<file path="src/rtl/dmem_responder_pkg.sv">
// Shared definitions for the data-side memory responder.
package dmem_responder_pkg;

    localparam int unsigned DMEM_DATA_WIDTH = 32;
    localparam int unsigned BE_WIDTH        = DMEM_DATA_WIDTH / 8;

    typedef enum logic [1:0] {
        ST_IDLE     = 2'd0,
        ST_RD_ISSUE = 2'd1,
        ST_RD_WAIT  = 2'd2,
        ST_WB_DRAIN = 2'd3
    } dmem_state_e;

endpackage

</file>
<file path="src/rtl/dmem_write_buffer.sv">
// Single-entry posted-write buffer with word-address match flags.
module dmem_write_buffer
    import dmem_responder_pkg::*;
#(
    parameter int unsigned DATA_WIDTH   = DMEM_DATA_WIDTH,
    parameter int unsigned ADDRESS_BITS = 20
) (
    input  logic                      clock,
    input  logic                      reset,
    input  logic                      fill,
    input  logic                      clear,
    input  logic [ADDRESS_BITS-1:0]   fill_addr,
    input  logic [DATA_WIDTH-1:0]     fill_data,
    input  logic [DATA_WIDTH/8-1:0]   fill_be,
    input  logic [ADDRESS_BITS-3:0]   req_word,
    output logic                      wb_valid,
    output logic [ADDRESS_BITS-1:0]   wb_addr,
    output logic [DATA_WIDTH-1:0]     wb_data,
    output logic [DATA_WIDTH/8-1:0]   wb_be,
    output logic                      full_match,
    output logic                      partial_match
);

    logic word_match;
    logic be_full;

    // Entry storage: fill takes precedence, clear retires the drained write.
    always_ff @(posedge clock or negedge reset) begin
        if (!reset) begin
            wb_valid <= 1'b0;
            wb_addr  <= '0;
            wb_data  <= '0;
            wb_be    <= '0;
        end else if (fill) begin
            wb_valid <= 1'b1;
            wb_addr  <= fill_addr;
            wb_data  <= fill_data;
            wb_be    <= fill_be;
        end else if (clear) begin
            wb_valid <= 1'b0;
        end
    end

    // Match flags against the presented request's word address.
    always_comb begin
        word_match    = (req_word == wb_addr[ADDRESS_BITS-1:2]);
        be_full       = &wb_be;
        full_match    = wb_valid & word_match & be_full;
        partial_match = wb_valid & word_match & ~be_full;
    end

endmodule

</file>
<file path="src/rtl/dmem_responder.sv">
// Data-side memory responder: load/store acceptance, store-to-load
// forwarding from a posted-write buffer, and the main-memory request port.
module dmem_responder
    import dmem_responder_pkg::*;
#(
    parameter int unsigned DATA_WIDTH   = DMEM_DATA_WIDTH,
    parameter int unsigned ADDRESS_BITS = 20
) (
    input  logic                      clock,
    input  logic                      reset,
    input  logic                      req_valid,
    input  logic                      req_write,
    input  logic [ADDRESS_BITS-1:0]   req_addr,
    input  logic [DATA_WIDTH-1:0]     req_wdata,
    input  logic [DATA_WIDTH/8-1:0]   req_byte_en,
    output logic                      req_ready,
    output logic                      stall,
    output logic [DATA_WIDTH-1:0]     load_data,
    output logic [ADDRESS_BITS-1:0]   load_data_addr,
    output logic                      load_data_valid,
    output logic                      mem_req_valid,
    output logic                      mem_req_write,
    output logic [ADDRESS_BITS-1:0]   mem_addr,
    output logic [DATA_WIDTH-1:0]     mem_wdata,
    output logic [DATA_WIDTH/8-1:0]   mem_byte_en,
    input  logic                      mem_req_ready,
    input  logic                      mem_rsp_valid,
    input  logic [DATA_WIDTH-1:0]     mem_rsp_data
);

    dmem_state_e               state, next_state;
    logic [ADDRESS_BITS-1:0]   rd_addr;

    logic                      wb_fill, wb_clear;
    logic                      wb_valid;
    logic [ADDRESS_BITS-1:0]   wb_addr;
    logic [DATA_WIDTH-1:0]     wb_data;
    logic [DATA_WIDTH/8-1:0]   wb_be;
    logic                      full_match, partial_match;

    logic                      fwd_fire, miss_fire, rsp_fire;

    dmem_write_buffer #(
        .DATA_WIDTH   (DATA_WIDTH),
        .ADDRESS_BITS (ADDRESS_BITS)
    ) u_wbuf (
        .clock         (clock),
        .reset         (reset),
        .fill          (wb_fill),
        .clear         (wb_clear),
        .fill_addr     (req_addr),
        .fill_data     (req_wdata),
        .fill_be       (req_byte_en),
        .req_word      (req_addr[ADDRESS_BITS-1:2]),
        .wb_valid      (wb_valid),
        .wb_addr       (wb_addr),
        .wb_data       (wb_data),
        .wb_be         (wb_be),
        .full_match    (full_match),
        .partial_match (partial_match)
    );

    // FSM state register.
    always_ff @(posedge clock or negedge reset) begin
        if (!reset) begin
            state <= ST_IDLE;
        end else begin
            state <= next_state;
        end
    end

    // Next-state, acceptance and memory-port drive.
    always_comb begin
        next_state    = state;
        req_ready     = 1'b0;
        wb_fill       = 1'b0;
        wb_clear      = 1'b0;
        fwd_fire      = 1'b0;
        miss_fire     = 1'b0;
        rsp_fire      = 1'b0;
        mem_req_valid = 1'b0;
        mem_req_write = 1'b0;
        mem_addr      = '0;
        mem_wdata     = '0;
        mem_byte_en   = '0;
        unique case (state)
            ST_IDLE: begin
                if (req_valid && req_write && !wb_valid) begin
                    req_ready = 1'b1;
                    wb_fill   = 1'b1;
                end else if (req_valid && !req_write && !partial_match) begin
                    // Loads win over the drain; a partial match is excluded
                    // above so it falls through to the drain branch.
                    req_ready = 1'b1;
                    if (full_match) begin
                        fwd_fire = 1'b1;
                    end else begin
                        miss_fire  = 1'b1;
                        next_state = ST_RD_ISSUE;
                    end
                end else if (wb_valid) begin
                    next_state = ST_WB_DRAIN;
                end
            end
            ST_RD_ISSUE: begin
                mem_req_valid = 1'b1;
                mem_addr      = rd_addr;
                mem_byte_en   = '1;
                if (mem_req_ready) begin
                    next_state = ST_RD_WAIT;
                end
            end
            ST_RD_WAIT: begin
                if (mem_rsp_valid) begin
                    rsp_fire   = 1'b1;
                    next_state = ST_IDLE;
                end
            end
            ST_WB_DRAIN: begin
                mem_req_valid = 1'b1;
                mem_req_write = 1'b1;
                mem_addr      = wb_addr;
                mem_wdata     = wb_data;
                mem_byte_en   = wb_be;
                if (mem_req_ready) begin
                    wb_clear   = 1'b1;
                    next_state = ST_IDLE;
                end
            end
            default: next_state = ST_IDLE;
        endcase
    end

    always_comb stall = req_valid & ~req_ready;

    // Load return register and latched miss address.
    always_ff @(posedge clock or negedge reset) begin
        if (!reset) begin
            load_data       <= '0;
            load_data_addr  <= '0;
            load_data_valid <= 1'b0;
            rd_addr         <= '0;
        end else begin
            load_data_valid <= 1'b0;
            if (fwd_fire) begin
                load_data       <= wb_data;
                load_data_addr  <= req_addr;
                load_data_valid <= 1'b1;
            end else if (rsp_fire) begin
                load_data       <= mem_rsp_data;
                load_data_addr  <= rd_addr;
                load_data_valid <= 1'b1;
            end
            if (miss_fire) begin
                rd_addr <= req_addr;
            end
        end
    end

endmodule

</file>
<file path="config.mk">
export PLATFORM = ihp-sg13g2
export DESIGN_NAME = dmem_responder
export DESIGN_NICKNAME = d
export VERILOG_FILES = /design/src/rtl/dmem_responder_pkg.sv /design/src/rtl/dmem_write_buffer.sv /design/src/rtl/dmem_responder.sv
export SDC_FILE = /design/constraint.sdc
export NUM_CORES = 1
export LEC_CHECK = 0
export BUFFER_PORTS_ARGS = -buffer_cell sg13g2_buf_2
export CAP_MARGIN = 10
export CORE_MARGIN = 25
export CORE_UTILIZATION = 35
export CTS_BUF_LIST = sg13g2_buf_4
export CTS_CLUSTER_SIZE = 4
export DETAILED_ROUTE_END_ITERATION = 10
export SYNTH_ARGS = -nofsm -noshare
export SYNTH_HDL_FRONTEND = slang
export SYNTH_SLANG_ARGS = --single-unit
</file>
<file path="constraint.sdc">
create_clock -name clock -period 1.9 [get_ports clock]
set_clock_uncertainty 0.05 [all_clocks]
set_input_delay 0.095 -clock clock [delete_from_list [all_inputs] [get_ports clock]]
set_output_delay 0.095 -clock clock [all_outputs]
set_load 0.005 [all_outputs]
</file>
==> impl_metrics.env <==
export IMPL_synth_seq_cells=132
export IMPL_tritoncts="done"
export IMPL_outcome="finished, violations left"
export IMPL_seqPwrFrac_pct=54.6
export IMPL_avgViaCountPerCell=5.905
export IMPL_wl_um=35370
export IMPL_htree_num_levels=5
export IMPL_synth_cell_types=29
export IMPL_io_buffers=206
export IMPL_clock_latency_ns=0.39
export IMPL_nWellTaps=0
export IMPL_cts_buffers=49
export IMPL_antennaDiodeCount=0
export IMPL_grt_max_degree=17
export IMPL_max_clock_freq_mhz=579.1
export IMPL_grt_use_total_pct=8.003
export IMPL_p_sw_mw=2.908
export IMPL_antenna_found_initial=0
export IMPL_end_kind="primary output"
export IMPL_finalCritPeriodShare_pct=90.88
export IMPL_drc=0
export IMPL_worst_slew_pin_slew_ns=0.2763
export IMPL_critPathMaxFanout=8
export IMPL_grt_pass1_wl_um=52090
export IMPL_cts_sinks=132
export IMPL_die_w_um=238.3
export IMPL_die_y_um=238.3
export IMPL_slew_headroom_pct=88.98
export IMPL_fin_nets=1203
export IMPL_fin_cells=1111
export IMPL_ir_worst_vdd_v=0.006768
export IMPL_drt_iter0_markers=344
export IMPL_netlist_area_sq_mm=0.01241
export IMPL_sw_frac_of_total_pct=26.05
export IMPL_wire_per_inst_um=31.84
export IMPL_syn_to_final_growth_pct=34.51
export IMPL_critical_path_required_ns=1.75
export IMPL_synth_flop_cell="dfrbpq_1"
export IMPL_finalMaxSlewViolations=0
export IMPL_critPathArrivalTime_ns=1.58
export IMPL_setup_ws_ns=0.1732
export IMPL_start_util_pct=35.71
export IMPL_drv_fanout=1
export IMPL_grt_pass1_vias=6896
export IMPL_postSynthAreaPerCell_sq_um=17.56
export IMPL_hold_viol_final=0
export IMPL_violations="fanout limit"
export IMPL_root_buffer="buf_4"
export IMPL_syn_nets=801
export IMPL_io_pins=207
export IMPL_rsz0062_at_grt="false"
export IMPL_crit_slowest_cell="dfrbpq_1"
export IMPL_worstHoldPathType="input port to flop"
export IMPL_fin_setup_tns_ns=0
export IMPL_power_density_mw_per_mm2=668.6
export IMPL_vias=6561
export IMPL_clkPwrFrac_pct=15.2
export IMPL_overflow=0
export IMPL_finalSetupViolCount=0
export IMPL_firstDrtPassIters=4
export IMPL_combPwrFrac_pct=30.1
export IMPL_num_rows=49
export IMPL_postRouteAntennaNets=0
export IMPL_synth_top_area_share_pct=52.11
export IMPL_place_inst=965
export IMPL_place_congestion=0.5861
export IMPL_clockBufferDepth=3
export IMPL_yosysWarnings=1
export IMPL_fill_cells=2019
export IMPL_syn_inst=707
export IMPL_path_buf_inv=2
export IMPL_ys_seq_area_share_pct=52.11
export IMPL_fin_crit_ns=1.727
export IMPL_synthTopCellsByArea="dfrbpq_1 52%, mux2_1 9.4%, o21ai_1 6.3%"
export IMPL_synth_top_area_cell="dfrbpq_1"
export IMPL_place_ws_ns=0.2967
export IMPL_clk_pin_slew_ns=0.04
export IMPL_crit_top_cell="buf_2"
export IMPL_path_delay_family="simple AND/OR/NAND/NOR gates"
export IMPL_register_area_sq_mm=0.006467
export IMPL_p_int_mw=8.254
export IMPL_p_total_mw=11.16
export IMPL_die_area_sq_mm=0.05680
export IMPL_dp_hpwl_um=27240
export IMPL_r2r_slack_ns=0.26
export IMPL_multiInputGateArea_sq_mm=0.004912
export IMPL_cap_violations=0
export IMPL_critPathKind="flop to primary output"
export IMPL_cp_start_kind="flop"
export IMPL_drive_gt1_share_pct=24.48
export IMPL_cellLeakagePower_nw=1243
export IMPL_cp_cell_sequence="xnor2_1, nand4_1, buf_2, nor2_2, nand2_1, o21ai_1, buf_2"
export IMPL_cp_slowest_stage_delay_ns=0.22
export IMPL_core_area_sq_mm=0.03476
## cell usage in the layout (no fill, tap or decap), types with 4 or more instances in the layout
master / count
xnor2_1: 18
mux2_1: 64
dlygate4sd3_1: 93
nor4_1: 53
nand4_1: 5
dfrbpq_1: 132
buf_2: 214
nand3_1: 4
inv_1: 58
o21ai_1: 86
nand2_1: 88
and2_1: 59
nand2b_1: 5
buf_4: 50
a22oi_1: 53
buf_1: 106
## worst paths after layout
kind / startpoint / to / depth (start not counted)
max: u_wbuf.wb_addr[18]$_DFFE_PN0P_ / stall / 7
min: req_wdata[15] / u_wbuf.wb_data[15]$_DFFE_PN0P_ / 4
max reg2reg: u_wbuf.wb_addr[18]$_DFFE_PN0P_ / load_data[27]$_DFFE_PN0P_ / 9
min reg2reg: load_data[21]$_DFFE_PN0P_ / load_data[21]$_DFFE_PN0P_ / 2
max in group asynchronous: reset / load_data[15]$_DFFE_PN0P_ / 5
min in group asynchronous: reset / load_data_addr[16]$_DFFE_PN0P_ / 2
## cells by family (layout without fill, tap and decap cells)
family	count (synthesis)	in the layout	synth area share [%]
xor+xnor	19	19	2.222
compound gates	143	143	11.30
buf+inv	119	523	8.348
simple gates	230	230	16.67
mux	64	64	9.357
flops	132	132	52.11
## area by class of cell
class	instances	share of cell area (%)
Timing Repair Buffer	416	25.70
Multi-Input combinational cell	456	29.42
Clock buffer	49	4.260
Inverter	54	1.760
Sequential cell	132	38.73
Clock inverter	4	0.1304
## state kept, by name, indices dropped and copies added (netlist names), 2 cells and up
name / cells
load_data: 32
u_wbuf.wb_data: 32
load_data_addr: 20
rd_addr: 20
u_wbuf.wb_addr: 20
u_wbuf.wb_be: 4
state: 2
## tightest hold or removal path, stage by stage
cell,delay [ns]
dlygate4sd3_1,0.36
buf_2,0.07
nand2_1,0.03
o21ai_1,0.04
## cell usage after synthesis, types with 2 or more instances
master and n:
a21oi_1 2, a22oi_1 53, and2_1 60, and4_1 2, buf_1 41, buf_16 5
buf_2 14, buf_4 3, buf_8 2, dfrbpq_1 132, inv_1 54, mux2_1 64
nand2_1 88, nand2b_1 5, nand3_1 4, nand3b_1 2, nand4_1 5, nor2_1 2
nor2_2 2, nor2b_1 2, nor3_2 2, nor4_1 53, o21ai_1 86, or2_1 2
xnor2_1 18
## through the flow
stage | area [sq um] | util [%] | hold slack [ns]
5_1_grt | 16700 | 48.03 | 0.1483
6_report | 16700 | 48.03 | 0.1982
2_1_floorplan | 12410 | - | 0.1406
4_1_cts | 16690 | 48.02 | 0.1682
3_5_place_dp | 14440 | 41.55 | 0.2101
3_3_place_gp | 14440 | 41.55 | 0.2054
## power by group through the flow
stage	Clock, mW	Combinational, mW	Sequential, mW
4_1_cts	1.72	3.39	6.10
3_3_place_gp	0	3.21	6.11
3_5_place_dp	0	3.24	6.15
6_report	1.70	3.37	6.10
2_1_floorplan	0	1.81	5.98
5_1_grt	1.85	3.71	6.21
## repair_timing
action	in CTS	in global routing
gates resized for setup	0	1
hold buffers	93	0
setup endpoints to repair	0	2
setup buffers	0	0
hold endpoints to repair	131	0
## per-layer routing
metal | up-vias | wire (um) | GRT usage, %
Metal5 | - | 6 | 0
Metal3 | 157 | 16330 | 13.14
Metal4 | 2 | 903 | 0.2182
Metal2 | 3043 | 18130 | 19.28
Metal1 | 3359 | - | -
(Power assumes the default switching activity.)
